--- src/rtl/mult_div_unit_pkg.sv ---
// mult_div_defs: op codes, FSM states and latency helper shared by the
// iterative multiply/divide unit and its users.
package mult_div_defs;
    localparam logic [2:0] MD_MULT  = 3'b000;
    localparam logic [2:0] MD_MULTU = 3'b001;
    localparam logic [2:0] MD_DIV   = 3'b010;
    localparam logic [2:0] MD_DIVU  = 3'b011;
    localparam logic [2:0] MD_MTHI  = 3'b100;
    localparam logic [2:0] MD_MTLO  = 3'b101;

    typedef enum logic [1:0] {IDLE, RUN, FIX} md_state_e;

    localparam int MD_DEFAULT_WIDTH = 32;
    localparam int MD_LATENCY = MD_DEFAULT_WIDTH + 1;

    function automatic int md_latency(input int width);
        return width + 1;
    endfunction
endpackage

--- src/rtl/mult_div_unit.sv ---
// mult_div_unit: one-bit-per-cycle shift-add multiplier / restoring divider
// with architectural HI/LO registers and a start/busy/done handshake.
module mult_div_unit
    import mult_div_defs::*;
#(
    parameter int WIDTH = 32
) (
    input  logic             clk,
    input  logic             reset,
    input  logic             start,
    input  logic [2:0]       op,
    input  logic [WIDTH-1:0] a,
    input  logic [WIDTH-1:0] b,
    output logic             busy,
    output logic             done,
    output logic [WIDTH-1:0] hi,
    output logic [WIDTH-1:0] lo,
    output logic             div_by_zero
);
    localparam int CW = $clog2(WIDTH + 1);

    md_state_e          r_state;
    logic [2*WIDTH:0]   r_acc;
    logic [WIDTH-1:0]   r_opnd;
    logic [WIDTH-1:0]   r_a_raw;
    logic [CW-1:0]      r_cnt;
    logic               r_is_div;
    logic               r_signed;
    logic               r_sa;
    logic               r_sb;
    logic               r_bzero;
    logic [WIDTH-1:0]   r_hi;
    logic [WIDTH-1:0]   r_lo;
    logic               r_busy;
    logic               r_done;
    logic               r_dbz;

    logic               w_sa;
    logic               w_sb;
    logic [WIDTH-1:0]   w_amag;
    logic [WIDTH-1:0]   w_bmag;
    logic [WIDTH:0]     w_sum;
    logic [WIDTH:0]     w_diff;
    logic [2*WIDTH:0]   w_step;
    logic [2*WIDTH-1:0] w_prod;
    logic [WIDTH-1:0]   w_quo;
    logic [WIDTH-1:0]   w_rem;
    logic [2*WIDTH-1:0] w_result;

    assign busy        = r_busy;
    assign done        = r_done;
    assign hi          = r_hi;
    assign lo          = r_lo;
    assign div_by_zero = r_dbz;

    // Mult keeps {carry, partial high, multiplier}; div keeps {remainder, dividend/quotient}.
    always_comb begin
        w_sa     = ~op[0] & a[WIDTH-1];
        w_sb     = ~op[0] & b[WIDTH-1];
        w_amag   = w_sa ? -a : a;
        w_bmag   = w_sb ? -b : b;
        w_sum    = r_acc[2*WIDTH:WIDTH] + (r_acc[0] ? {1'b0, r_opnd} : '0);
        w_diff   = r_acc[2*WIDTH-1:WIDTH-1] - {1'b0, r_opnd};
        w_step   = r_is_div ? (w_diff[WIDTH] ? {r_acc[2*WIDTH-1:0], 1'b0}
                                             : {w_diff, r_acc[WIDTH-2:0], 1'b1})
                            : {1'b0, w_sum, r_acc[WIDTH-1:1]};
        w_prod   = (r_signed & (r_sa ^ r_sb)) ? -r_acc[2*WIDTH-1:0] : r_acc[2*WIDTH-1:0];
        w_quo    = (r_signed & (r_sa ^ r_sb)) ? -r_acc[WIDTH-1:0] : r_acc[WIDTH-1:0];
        w_rem    = (r_signed & r_sa) ? -r_acc[2*WIDTH-1:WIDTH] : r_acc[2*WIDTH-1:WIDTH];
        w_result = !r_is_div ? w_prod : r_bzero ? {r_a_raw, {WIDTH{1'b1}}} : {w_rem, w_quo};
    end

    always_ff @(posedge clk) begin
        if (reset) begin
            r_state <= IDLE;
            r_hi    <= '0;
            r_lo    <= '0;
            r_busy  <= 1'b0;
            r_done  <= 1'b0;
            r_dbz   <= 1'b0;
        end else begin
            r_done <= 1'b0;
            case (r_state)
                IDLE: begin
                    if (start && !op[2]) begin
                        r_acc    <= {{(WIDTH+1){1'b0}}, op[1] ? w_amag : w_bmag};
                        r_opnd   <= op[1] ? w_bmag : w_amag;
                        r_a_raw  <= a;
                        r_is_div <= op[1];
                        r_signed <= ~op[0];
                        r_sa     <= w_sa;
                        r_sb     <= w_sb;
                        r_bzero  <= (b == '0);
                        r_cnt    <= '0;
                        r_busy   <= 1'b1;
                        r_dbz    <= 1'b0;
                        r_state  <= RUN;
                    end else if (start && op == MD_MTHI) begin
                        r_hi <= a;
                    end else if (start && op == MD_MTLO) begin
                        r_lo <= a;
                    end
                end
                RUN: begin
                    r_acc <= w_step;
                    r_cnt <= r_cnt + 1'b1;
                    if (r_cnt == CW'(WIDTH - 1))
                        r_state <= FIX;
                end
                FIX: begin
                    {r_hi, r_lo} <= w_result;
                    r_dbz        <= r_is_div & r_bzero;
                    r_done       <= 1'b1;
                    r_busy       <= 1'b0;
                    r_state      <= IDLE;
                end
                default: r_state <= IDLE;
            endcase
        end
    end
endmodule

--- config.mk ---
export PLATFORM = asap7
export DESIGN_NAME = mult_div_unit
export DESIGN_NICKNAME = d
export VERILOG_FILES = /design/src/rtl/mult_div_unit_pkg.sv /design/src/rtl/mult_div_unit.sv
export SDC_FILE = /design/constraint.sdc
export NUM_CORES = 1
export LEC_CHECK = 0
export BUFFER_PORTS_ARGS = -buffer_cell BUFx2_ASAP7_75t_R
export CELL_PAD_IN_SITES_DETAIL_PLACEMENT = 1
export CELL_PAD_IN_SITES_GLOBAL_PLACEMENT = 1
export CORE_UTILIZATION = 49
export CORNER = TC
export CTS_CLUSTER_SIZE = 20
export DETAILED_ROUTE_END_ITERATION = 12
export PLACE_DENSITY = 0.88
export SLEW_MARGIN = 10
export SYNTH_ARGS = -nofsm -noshare
export SYNTH_HDL_FRONTEND = slang
export SYNTH_SLANG_ARGS = --single-unit
--- constraint.sdc ---
# times in ps, capacitances in fF
create_clock -name clk -period 760 [get_ports clk]
set_input_delay 114 -clock clk [delete_from_list [all_inputs] [get_ports clk]]
set_output_delay 114 -clock clk [all_outputs]
set_load 0.5 [all_outputs]
* Word-level counts from Yosys, hierarchy flattened
Cells that the tools add are included.
Word-level totals: memories 0, memory bits (writable) 0, ROM bits 0, bits of input ports 70, bits in latches 0, register bits after elaboration 209
Operators by class: bitwise gates (word level) 8, muxes and demuxes 31, add/subtract/negate cells 8, $lt $le $gt $ge 0, equality and inequality tests 11, shift-type cells 0, div/mod/pow operators 0, reduce and logical (&&, ||, !) cells 14, multiply operators 0
Operators by type and width (number):
- two-way mux 32 bit | 12
- two-way mux 65 bit | 3
- two-way mux 64 bit | 3
- case mux 65 bit (2 select lines) | 1
- negation 32 bit | 4
- case mux 32 bit (2 select lines) | 2
- negation 64 bit | 1
- adder 33 x 32 -> 33 bit | 1
- subtractor 33 x 32 -> 33 bit | 1
- zero test 32 bit | 1
- inequality test 2 bit (second input constant) | 6
- case mux 6 bit (2 select lines) | 1
- AND reduction 3 bit | 3
- adder 6 x 1 -> 6 bit (second input constant) | 1
- equality test 3 bit (second input constant) | 2
- equality test 6 x 5 -> 1 bit (second input constant) | 1
- two-way mux 6 bit | 1
- bitwise AND 1 bit | 5
- two-way mux 2 bit | 2
- case mux 1 bit (2 select lines) | 2
- case mux 2 bit (2 select lines) | 1
- AND reduction 2 bit | 2
- AND reduction 4 bit | 1
- nonzero test 2 bit | 2
- 8 further kinds | 13

* Depth between registers and ports, before layout
Gate-level depths: netlist of the first run.
depth in word-level cells 6, mapped depth 18, depth with buffers taken out 12

* Worst setup path before layout of the first run
OpenSTA, ideal clock, no wires.
path kind register to register, start reg r_acc[0], end reg r_acc[57], arrival time 604.2 ps, slack 135.3 ps, period minus slack after synthesis 624.7 ps, buffers on the path 6, stages on the path, launching flop included 19, path through DFFHQNx1 -> BUFx2 -> BUFx2 -> BUFx2 -> BUFx2 -> BUFx2 -> BUFx2 -> OR3x1 -> FAx1 -> INVx1 -> AO21x1 -> AO221x1 -> AO21x1 -> AND2x2 -> OA211x2 -> OA21x2 -> OA31x2 -> XNOR2x2 -> AO221x1
On the way: cells in the longest elaborated chain, start to end 4
RTL lines:
- from (decl) | line mult_div_unit.sv:23 | logic [2*WIDTH:0] r_acc;
- from (signal assigned) | line mult_div_unit.sv:86 | r_acc <= {{(WIDTH+1){1'b0}}, op[1] ? w_amag : w_bmag};
- from (signal assigned) | line mult_div_unit.sv:105 | r_acc <= w_step;
- two-way mux 32 bit | line mult_div_unit.sv:62 | w_sum = r_acc[2*WIDTH:WIDTH] + (r_acc[0] ? {1'b0, r_opnd} : '0);
- adder 33 x 32 -> 33 bit | line mult_div_unit.sv:62
- two-way mux 65 bit | line mult_div_unit.sv:64 | w_step = r_is_div ? (w_diff[WIDTH] ? {r_acc[2*WIDTH-1:0], 1'b0}
- case mux 65 bit (2 select lines) | line mult_div_unit.sv:83 | case (r_state)
No other way between the ends. A chain may end at the register's enable or synchronous reset.

* Worst setup path in the final report of the first run
start reg r_acc[0], end reg r_acc[60]
The elaborated chain is that of the path after synthesis.

==> results_tabular.tex, run 1 <==
\begin{tabular}{lr}
\hline
Metric & Value \\
\hline
\multicolumn{2}{l}{\textbf{Place}} \\
Placement-stage cell area & 313.7 sq um \\
Worst slack at placement & 180.1 ps \\
Placer Congestion & 0.6617 \\
Dpl cells & 2838 \\
HPWL after detailed placement & around 7500 um \\
IO Port Bufs & $\sim$140 \\
\multicolumn{2}{l}{\textbf{Cells and area}} \\
Proportion of layout cells with a drive suffix above 1 & 41.32\% \\
Summed area of non-filler cells in the final layout & roughly 320 sq um \\
Area growth syn-to-layout & 2.336\% \\
Net count, final & 2694 \\
Area used by multi-input combinational logic & 225.3 sq um \\
Antenna diode instance count & 0 \\
Area used by sequential logic in the layout & just over 60 sq um \\
Fill cells & 4333 \\
Finished Layout Cells & 2861 \\
\multicolumn{2}{l}{\textbf{Worst hold path}} \\
Hold Path Stages & 1 \\
Type of the worst min-delay path & flop to flop \\
\multicolumn{2}{l}{\textbf{Worst setup path}} \\
Worst endpoint data arrival time & between 600 and 700 ps \\
WS Path Type & flop to flop \\
Worst Setup End Kind & flop \\
R2R depth & 11 \\
Launching element type of the critical path & flop \\
Critical path fanouts, max & 90 \\
Required time at the endpoint of the critical path & 828 ps \\
\multicolumn{2}{l}{\textbf{Yosys}} \\
Net Count, Synth & 2754 \\
Synth warnings & 1 \\
Leading register cell type out of synthesis & DFFHQNx1\_ASAP7\_75t\_R \\
Number of cells produced by synthesis & 2682 \\
Register area share after synthesis & 19.53\% \\
Dominant cell type by area after synthesis & DFFHQNx1\_ASAP7\_75t\_R \\
Area share of the largest cell type after synthesis & between 15 and 20\% \\
Fraction of registers with async set or reset after synthesis & 0\% \\
Number of distinct library cells after synthesis & 40 \\
Most area-consuming cells after synthesis & DFFHQNx1\_ASAP7\_75t\_R (20\%), XNOR2x2\_ASAP7\_75t\_R (12\%), AO21x1\_ASAP7\_75t\_R (7.2\%), OA211x2\_ASAP7\_75t\_R (7.0\%), NAND2x1\_ASAP7\_75t\_R (5.3\%) \\
Number of register bits inferred by synthesis & 209 \\
Cell area after technology mapping & 312.1 sq um \\
Average cell area after synthesis & 0.1164 sq um \\
\multicolumn{2}{l}{\textbf{Clock tree}} \\
\# Post-CTS Setup Buffers & 0 \\
CTS Buf Count & 15 \\
Largest buffer count on any clock path & 3 \\
H-tree depth & 1 \\
TritonCTS clock tree & built \\
CTS Root Cell & BUFx8\_ASAP7\_75t\_R \\
Clock latency on the worst-skew pair & 86 ps \\
Clock sink count & 209 \\
Clock transition at the registers of the reported paths & approximately 16 ps \\
Total of hold buffers inserted after clock tree synthesis & 0 \\
CTS resizes & 0 \\
\multicolumn{2}{l}{\textbf{GRT}} \\
Overflow left after global routing & 0 \\
Vias in the first global route & 23.00k \\
First-pass GRT wire length & about 14000 um \\
Maximum number of pins on one net before global-route repair & 91 \\
Total global routing track utilization & roughly 15\% \\
\multicolumn{2}{l}{\textbf{Outcome}} \\
Run status & complete, but fails checks \\
Violations in the final reports & max-slew violations \\
\multicolumn{2}{l}{\textbf{Routing}} \\
Initial DRT Pass Iterations & 4 \\
Routed Antenna Nets & 0 \\
Violation count after the first detailed-routing iteration & 704 \\
Per-cell routed wire length & 3.410 um \\
Vias per Instance & between 9 and 10 \\
Total DRC errors in the routed layout & 0 \\
Drt total wl & 9757 um \\
Via count & about 26k \\
\multicolumn{2}{l}{\textbf{STA}} \\
Summed negative setup slack over all endpoints & 0 ps \\
Worst clock skew & 8.339 ps \\
Final slew viol count & 13 \\
Maximum operating frequency & 1682 MHz \\
RSZ-0062 raised after global routing & no \\
Share of the cycle needed by the critical path after routing & 78.25\% \\
Worst max-slew margin expressed relative to the limit & -1.942\% \\
\# setup viols final & 0 \\
Transition time at the pin with the least slew margin & 326.2 ps \\
Final worst slack & 165.3 ps \\
Number of hold-slack violations in the final timing report & 0 \\
Post-layout minimum cycle time & 594.7 ps \\
\multicolumn{2}{l}{\textbf{Run}} \\
Max\_cap viols & 0 \\
\multicolumn{2}{l}{\textbf{Floorplan}} \\
Die height & 27.24 um \\
Core Area & 631.9 sq um \\
Width of the die & about 27 um \\
\# IOs & about 140 \\
Number of placement rows & 93 \\
Initial Util & 49.39\% \\
Area enclosed by the die boundary & 741.7 sq um \\
\multicolumn{2}{l}{\textbf{Power}} \\
Reported leakage power & 276.2 nW \\
Cell area power density & 9618 nW/um\^{}2 \\
Peak supply drop & 0.002959 V \\
Overall power after layout & $\sim$3.1 mW \\
\hline
\end{tabular}
[per-layer routing]
| metal | GRT usage, % | up-vias | wire (um) |
|---|---|---|---|
| M7 | 0 | - | 0 |
| M6 | 0 | 0 | 15 |
| M5 | 2.839 | 8 | 284 |
| M3 | 30.95 | 2081 | 4687 |
| M1 | - | 9313 | - |
| M4 | 5.103 | 213 | 1505 |
| M2 | 35.06 | 14546 | 3265 |
[registers in the layout, summed over array words and instances (netlist names)]
name / count
r_signed: 1
r_acc: 65
done: 1
busy: 1
div_by_zero: 1
r_sb: 1
lo: 32
r_cnt: 6
r_state: 2
r_sa: 1
r_opnd: 32
r_is_div: 1
hi: 32
r_bzero: 1
r_a_raw: 32
[Yosys cell counts (15+ instances only)]
library cell            n
AND2x2_ASAP7_75t_R    151
AND3x1_ASAP7_75t_R     88
AND4x1_ASAP7_75t_R     50
AND5x1_ASAP7_75t_R     17
AO21x1_ASAP7_75t_R    258
AO221x1_ASAP7_75t_R    34
AO22x1_ASAP7_75t_R     37
AO32x1_ASAP7_75t_R     17
AOI211x1_ASAP7_75t_R   50
AOI21x1_ASAP7_75t_R    43
BUFx2_ASAP7_75t_R     226
DFFHQNx1_ASAP7_75t_R  209
INVx1_ASAP7_75t_R     196
MAJx2_ASAP7_75t_R      33
NAND2x1_ASAP7_75t_R   189
NOR2x1_ASAP7_75t_R    114
OA211x2_ASAP7_75t_R   187
OA21x2_ASAP7_75t_R    144
OAI21x1_ASAP7_75t_R    31
OR2x2_ASAP7_75t_R      86
OR3x1_ASAP7_75t_R     133
OR4x1_ASAP7_75t_R      40
OR5x1_ASAP7_75t_R      15
XNOR2x2_ASAP7_75t_R   233
XOR2x2_ASAP7_75t_R     40
[logic make-up (layout without fill, tap and decap cells)]
kind of cell             after synthesis  after routing  share of synthesized area [%]
buffers and inverters                430            376                          8.261
flip-flops                           209            209                          19.53
XOR/XNOR                             274            274                          14.09
AND/OR/NAND/NOR                      896            896                          26.14
adder cells (fa/ha/maj)               35             35                          1.518
AO/OA/AOI/OAI                        838            838                          30.46
[placed cells by master, fill, tap and decap left out, types with 3 or more instances in the layout]
master / synthesis / layout
BUFx3_ASAP7_75t_R: 7 / 18
BUFx8_ASAP7_75t_R: 0 / 3
OR4x1_ASAP7_75t_R: 40 / 40
OA211x2_ASAP7_75t_R: 187 / 187
AO21x1_ASAP7_75t_R: 258 / 257
OR3x1_ASAP7_75t_R: 133 / 133
OA222x2_ASAP7_75t_R: 5 / 5
XOR2x2_ASAP7_75t_R: 40 / 40
OA22x2_ASAP7_75t_R: 4 / 4
BUFx2_ASAP7_75t_R: 226 / 138
INVx1_ASAP7_75t_R: 196 / 194
BUFx6f_ASAP7_75t_R: 0 / 3
AOI21x1_ASAP7_75t_R: 43 / 43
OA31x2_ASAP7_75t_R: 5 / 5
AO22x1_ASAP7_75t_R: 37 / 37
AND2x2_ASAP7_75t_R: 151 / 151
AO222x2_ASAP7_75t_R: 6 / 6
OR5x1_ASAP7_75t_R: 15 / 15
OA21x2_ASAP7_75t_R: 144 / 144
OAI21x1_ASAP7_75t_R: 31 / 31
NAND3x1_ASAP7_75t_R: 7 / 7
NOR3x1_ASAP7_75t_R: 6 / 6
AO221x1_ASAP7_75t_R: 34 / 34
DFFHQNx1_ASAP7_75t_R: 209 / 207
BUFx16f_ASAP7_75t_R: 0 / 12
AO211x2_ASAP7_75t_R: 3 / 3
AO31x2_ASAP7_75t_R: 4 / 4
NOR2x1_ASAP7_75t_R: 114 / 114
OAI22x1_ASAP7_75t_R: 7 / 7
OR2x2_ASAP7_75t_R: 86 / 86
AO32x1_ASAP7_75t_R: 17 / 17
NAND2x1_ASAP7_75t_R: 189 / 189
AND3x1_ASAP7_75t_R: 88 / 88
AND4x1_ASAP7_75t_R: 50 / 50
AND5x1_ASAP7_75t_R: 17 / 17
XNOR2x2_ASAP7_75t_R: 233 / 233
MAJx2_ASAP7_75t_R: 33 / 33
AOI211x1_ASAP7_75t_R: 50 / 50
[report_power, final]
| part | leakage [nW] | switching [mW] | internal (mW) |
|---|---|---|---|
| Clock | 8.66 | 0.127 | 0.152 |
| Combinational | 220 | 0.960 | 1.07 |
| Sequential | 47.3 | 0.253 | 0.505 |
[metrics by stage]
step	utilization, %	hold slack, ps
after floorplan	-	51.30
after global placement	49.64	52.62
after detailed placement	49.64	54.64
after CTS	50.54	54.68
after global routing	50.54	56.01
final	50.54	54.52
[worst max-delay path: stages, from the launching register on]
cell and delay [ps]:
DFFHQNx3_ASAP7_75t_R 107, BUFx6f_ASAP7_75t_R 49, OR3x1_ASAP7_75t_R 75, AND4x1_ASAP7_75t_R 34
AO21x1_ASAP7_75t_R 34, OA211x2_ASAP7_75t_R 34, AO21x1_ASAP7_75t_R 24, AO21x1_ASAP7_75t_R 21
AO21x1_ASAP7_75t_R 26, XOR2x2_ASAP7_75t_R 36, AO32x1_ASAP7_75t_R 24, AO21x1_ASAP7_75t_R 17
[layout make-up]
cell class / instances / share of cell area, %
clock buffer: 21 / 1.717
clock inverter: 2 / 0.05479
inverter: 196 / 2.698
multi-input combinational: 2043 / 70.57
sequential: 209 / 19.10
tap: 233 / 2.128
timing repair buffer: 157 / 3.735
[worst paths after layout]
path | from | endpoint | slack [ps]
worst min-delay path | r_acc[64]$_SDFFCE_PN0P_ | r_acc[64]$_SDFFCE_PN0P_ | 55
worst min register to register | r_acc[64]$_SDFFCE_PN0P_ | r_acc[64]$_SDFFCE_PN0P_ | 55
worst max register to register | r_acc[0]$_DFFE_PP_ | r_acc[60]$_SDFFCE_PN0P_ | 165
worst max-delay path | r_acc[0]$_DFFE_PP_ | r_acc[60]$_SDFFCE_PN0P_ | 165
No activity file was read; power rests on OpenSTA's default activity.
==> run 2, diff against run 1 <==
==> constraint.sdc (replaced) <==
# times in ps, capacitances in fF
create_clock -name clk -period 565 [get_ports clk]
set_input_delay 84.75 -clock clk [delete_from_list [all_inputs] [get_ports clk]]
set_output_delay 84.75 -clock clk [all_outputs]
set_load 0.5 [all_outputs]
==> run 2 against run 1 <==
Net effect: the flow still finishes with violations (max-slew violations); via count increased by 2.8%; clock power grew 35%; critical endpoint unchanged; largest power group unchanged; register-to-register slack worse by 160 ps; cell count is 2.0% higher.
==> results_tabular.tex, run 2 (synthesis gave the netlist of run 1 again) <==
\begin{tabular}{lr}
\hline
Metric & Value \\
\hline
\multicolumn{2}{l}{\textbf{Floorplan}} \\
Area enclosed by the die boundary & 741.7 sq um (unchanged) \\
Initial Util & 49.39\% (unchanged) \\
Core Area & 631.9 sq um (unchanged) \\
Width of the die & 27.24 um (unchanged) \\
Number of placement rows & 93 (unchanged) \\
\# IOs & 137 (unchanged) \\
Die height & 27.24 um (unchanged) \\
\multicolumn{2}{l}{\textbf{GRT}} \\
GR M3 Demand/Resource & 31.25\% (+0.30 points) \\
First-pass GRT wire length & 14230 um (+1.7\%) \\
Maximum number of pins on one net before global-route repair & 97 (+6.6\%) \\
Vias in the first global route & 23.62k (+2.7\%) \\
Most crowded layer after global routing & M2 \\
Overflow left after global routing & 0 (unchanged) \\
GRT M2 Usage & 35.92\% (+0.86 points) \\
M4 routing resource usage after global routing & 5.381\% (+0.28 points) \\
Total global routing track utilization & 15.44\% (+0.21 points) \\
\multicolumn{2}{l}{\textbf{Run}} \\
Max\_cap viols & 0 (unchanged) \\
\multicolumn{2}{l}{\textbf{Worst setup path}} \\
Worst path bufs/invs & 1 (unchanged) \\
Worst endpoint data arrival time & 624 ps (-39 ps) \\
Delay of the slowest critical-path stage & 93 ps (-14 ps) \\
Crit-path slowest cell & DFFHQNx3\_ASAP7\_75t\_R \\
Worst Setup End Kind & flop \\
Critical path fanouts, max & 96 (+6.7\%) \\
Most used cell, CP & AO21x1\_ASAP7\_75t\_R \\
Ordered cell list for the critical path & BUFx24 > OR3x1 > AND4x1 > AO21x1 > OA211x2 > AO21x1 > AO21x1 > AO21x1 > XOR2x2 > AO32x1 > AO21x1 \\
WS Path Type & flop to flop \\
Crit path max-delay family & compound AO/OA/AOI/OAI gates \\
Required time at the endpoint of the critical path & 633 ps (-195 ps) \\
Launching element type of the critical path & flop \\
\multicolumn{2}{l}{\textbf{Routing}} \\
Vias per Instance & 9.212 (+0.75\%) \\
M3 WL & 4752 um (+1.4\%) \\
Via count & 26.88k (+2.8\%) \\
Initial DRT Pass Iterations & 4 (unchanged) \\
Total DRC errors in the routed layout & 0 (unchanged) \\
M2 wire length & 3373 um (+3.3\%) \\
Violation count after the first detailed-routing iteration & 633 (-10\%) \\
Per-cell routed wire length & 3.399 um (-0.35\%) \\
Routed Antenna Nets & 0 (unchanged) \\
Drt total wl & 9917 um (+1.6\%) \\
M4 WL post-DR & 1547 um (+2.8\%) \\
\multicolumn{2}{l}{\textbf{Cells and area}} \\
Proportion of layout cells with a drive suffix above 1 & 42.57\% (+1.2 points) \\
Fill cells & 4331 (-0.046\%) \\
Most frequent cells in the layout & AO21x1\_ASAP7\_75t\_R (257), XNOR2x2\_ASAP7\_75t\_R (233), DFFHQNx1\_ASAP7\_75t\_R (207) \\
Register ranked first by flip-flop count & r\_acc \\
Most common library cell in the layout ignoring fill and taps & AO21x1\_ASAP7\_75t\_R \\
Summed area of non-filler cells in the final layout & 324.9 sq um (+1.7\%) \\
Antenna diode instance count & 0 (unchanged) \\
Area used by multi-input combinational logic & 225.3 sq um (unchanged) \\
Area used by sequential logic in the layout & 61.00 sq um (unchanged) \\
Area growth syn-to-layout & 4.102\% \\
Number of flip-flops in the largest register & 65 (unchanged) \\
Net count, final & 2751 (+2.1\%) \\
\multicolumn{2}{l}{\textbf{Clock tree}} \\
H-tree depth & 1 (unchanged) \\
Clock sink count & 209 (unchanged) \\
Clock latency on the worst-skew pair & 86 ps (about the same) \\
\# Post-CTS Setup Buffers & 0 (unchanged) \\
Clock transition at the registers of the reported paths & 16 ps (about the same) \\
CTS resizes & 0 (unchanged) \\
CTS Root Cell & BUFx8\_ASAP7\_75t\_R \\
Total of hold buffers inserted after clock tree synthesis & 0 (unchanged) \\
Largest buffer count on any clock path & 3 (unchanged) \\
TritonCTS clock tree & built \\
CTS Buf Count & 15 (unchanged) \\
\multicolumn{2}{l}{\textbf{STA}} \\
Summed negative setup slack over all endpoints & 0 ps (unchanged) \\
Transition time at the pin with the least slew margin & 325.7 ps (-0.5188 ps) \\
\# setup viols final & 0 (unchanged) \\
Worst max-slew margin expressed relative to the limit & -1.780\% (+0.16 points) \\
Share of the cycle needed by the critical path after routing & 98.43\% (+20 points) \\
Worst clock skew & 9.301 ps (+0.9617 ps) \\
Maximum operating frequency & 1798 MHz (+6.9\%) \\
RSZ-0062 raised after global routing & no \\
Number of hold-slack violations in the final timing report & 0 (unchanged) \\
Final slew viol count & 10 (-3) \\
Post-layout minimum cycle time & 556.2 ps (-38.52 ps) \\
Worst slack on hold paths & 33.04 ps (-21.48 ps) \\
\multicolumn{2}{l}{\textbf{Place}} \\
Placer Congestion & 0.6483 (-2.0\%) \\
IO Port Bufs & 136 (unchanged) \\
Placement-stage cell area & 319.3 sq um (+1.8\%) \\
HPWL after detailed placement & 7651 um (+1.6\%) \\
\multicolumn{2}{l}{\textbf{Power}} \\
Peak supply drop & 0.004320 V (+46\%) \\
Cell area power density & 12910 nW/um\^{}2 (+34\%) \\
Overall power after layout & 4.193 mW (+37\%) \\
Reported leakage power & 285.3 nW (+3.3\%) \\
\multicolumn{2}{l}{\textbf{Outcome}} \\
Violations in the final reports & max-slew violations \\
Run status & complete, but fails checks \\
\multicolumn{2}{l}{\textbf{Worst hold path}} \\
Type of the worst min-delay path & input port to flop \\
\hline
\end{tabular}
==> run 2: cell types whose count changed in the layout (fill, tap and decap cells not counted) <==
cell and delta:
BUFx10_ASAP7_75t_R +2, BUFx3_ASAP7_75t_R +52, BUFx2_ASAP7_75t_R -2, INVx6_ASAP7_75t_R +1, BUFx6f_ASAP7_75t_R +4
==> run 2: final cells by class <==
type / count / share of cell area, %
repair buffers: 214 / 5.386
multi-input cells: 2043 / 69.37
well taps: 233 / 2.091
clock buffers: 20 / 1.634
clock inverters: 3 / 0.08976
inverters: 196 / 2.652
flip-flops and latches: 209 / 18.78
==> run 2: layer usage <==
| layer | part of all wire [%] | up-vias |
|---|---|---|
| M1 | - | 9426 |
| M2 | 34 | 14940 |
| M3 | 48 | 2295 |
| M4 | 16 | 212 |
| M5 | 2.4 | 8 |
| M6 | 0.081 | 0 |
| M7 | 0 | - |
==> run 2: path summary, 6_finish.rpt <==
check,from,endpoint,slack [ps],cells after the start
max,r_acc[0]$_DFFE_PP_,r_acc[60]$_SDFFCE_PN0P_,9,11
min,a[15],r_a_raw[15]$_DFFE_PP_,33,2
max reg2reg,r_acc[0]$_DFFE_PP_,r_acc[60]$_SDFFCE_PN0P_,9,11
min reg2reg,r_cnt[3]$_SDFFCE_PN0P_,r_cnt[3]$_SDFFCE_PN0P_,54,1
==> run 2: power by group <==
part	internal [mW]	switching [mW]
Sequential	0.678	0.250
Combinational	1.50	1.39
Clock	0.200	0.178
Total	2.38	1.82
==> run 2: worst register-to-register path, stage delays in order, from the launching register on <==
cell and delay, ps:
DFFHQNx3_ASAP7_75t_R 93, BUFx24_ASAP7_75t_R 46, OR3x1_ASAP7_75t_R 157, AND4x1_ASAP7_75t_R 32, AO21x1_ASAP7_75t_R 33, OA211x2_ASAP7_75t_R 34
AO21x1_ASAP7_75t_R 23, AO21x1_ASAP7_75t_R 21, AO21x1_ASAP7_75t_R 26, XOR2x2_ASAP7_75t_R 35, AO32x1_ASAP7_75t_R 24, AO21x1_ASAP7_75t_R 17
==> run 2: per-stage QoR <==
step,util (%),setup WS [ps],instances
4_1_cts,51.41,54.71,2918
5_1_grt,51.41,12.87,2918
3_5_place_dp,50.53,49.66,2895
2_1_floorplan,-,0.2156,2682
3_3_place_gp,50.53,54.22,2895
6_report,51.41,8.846,2918
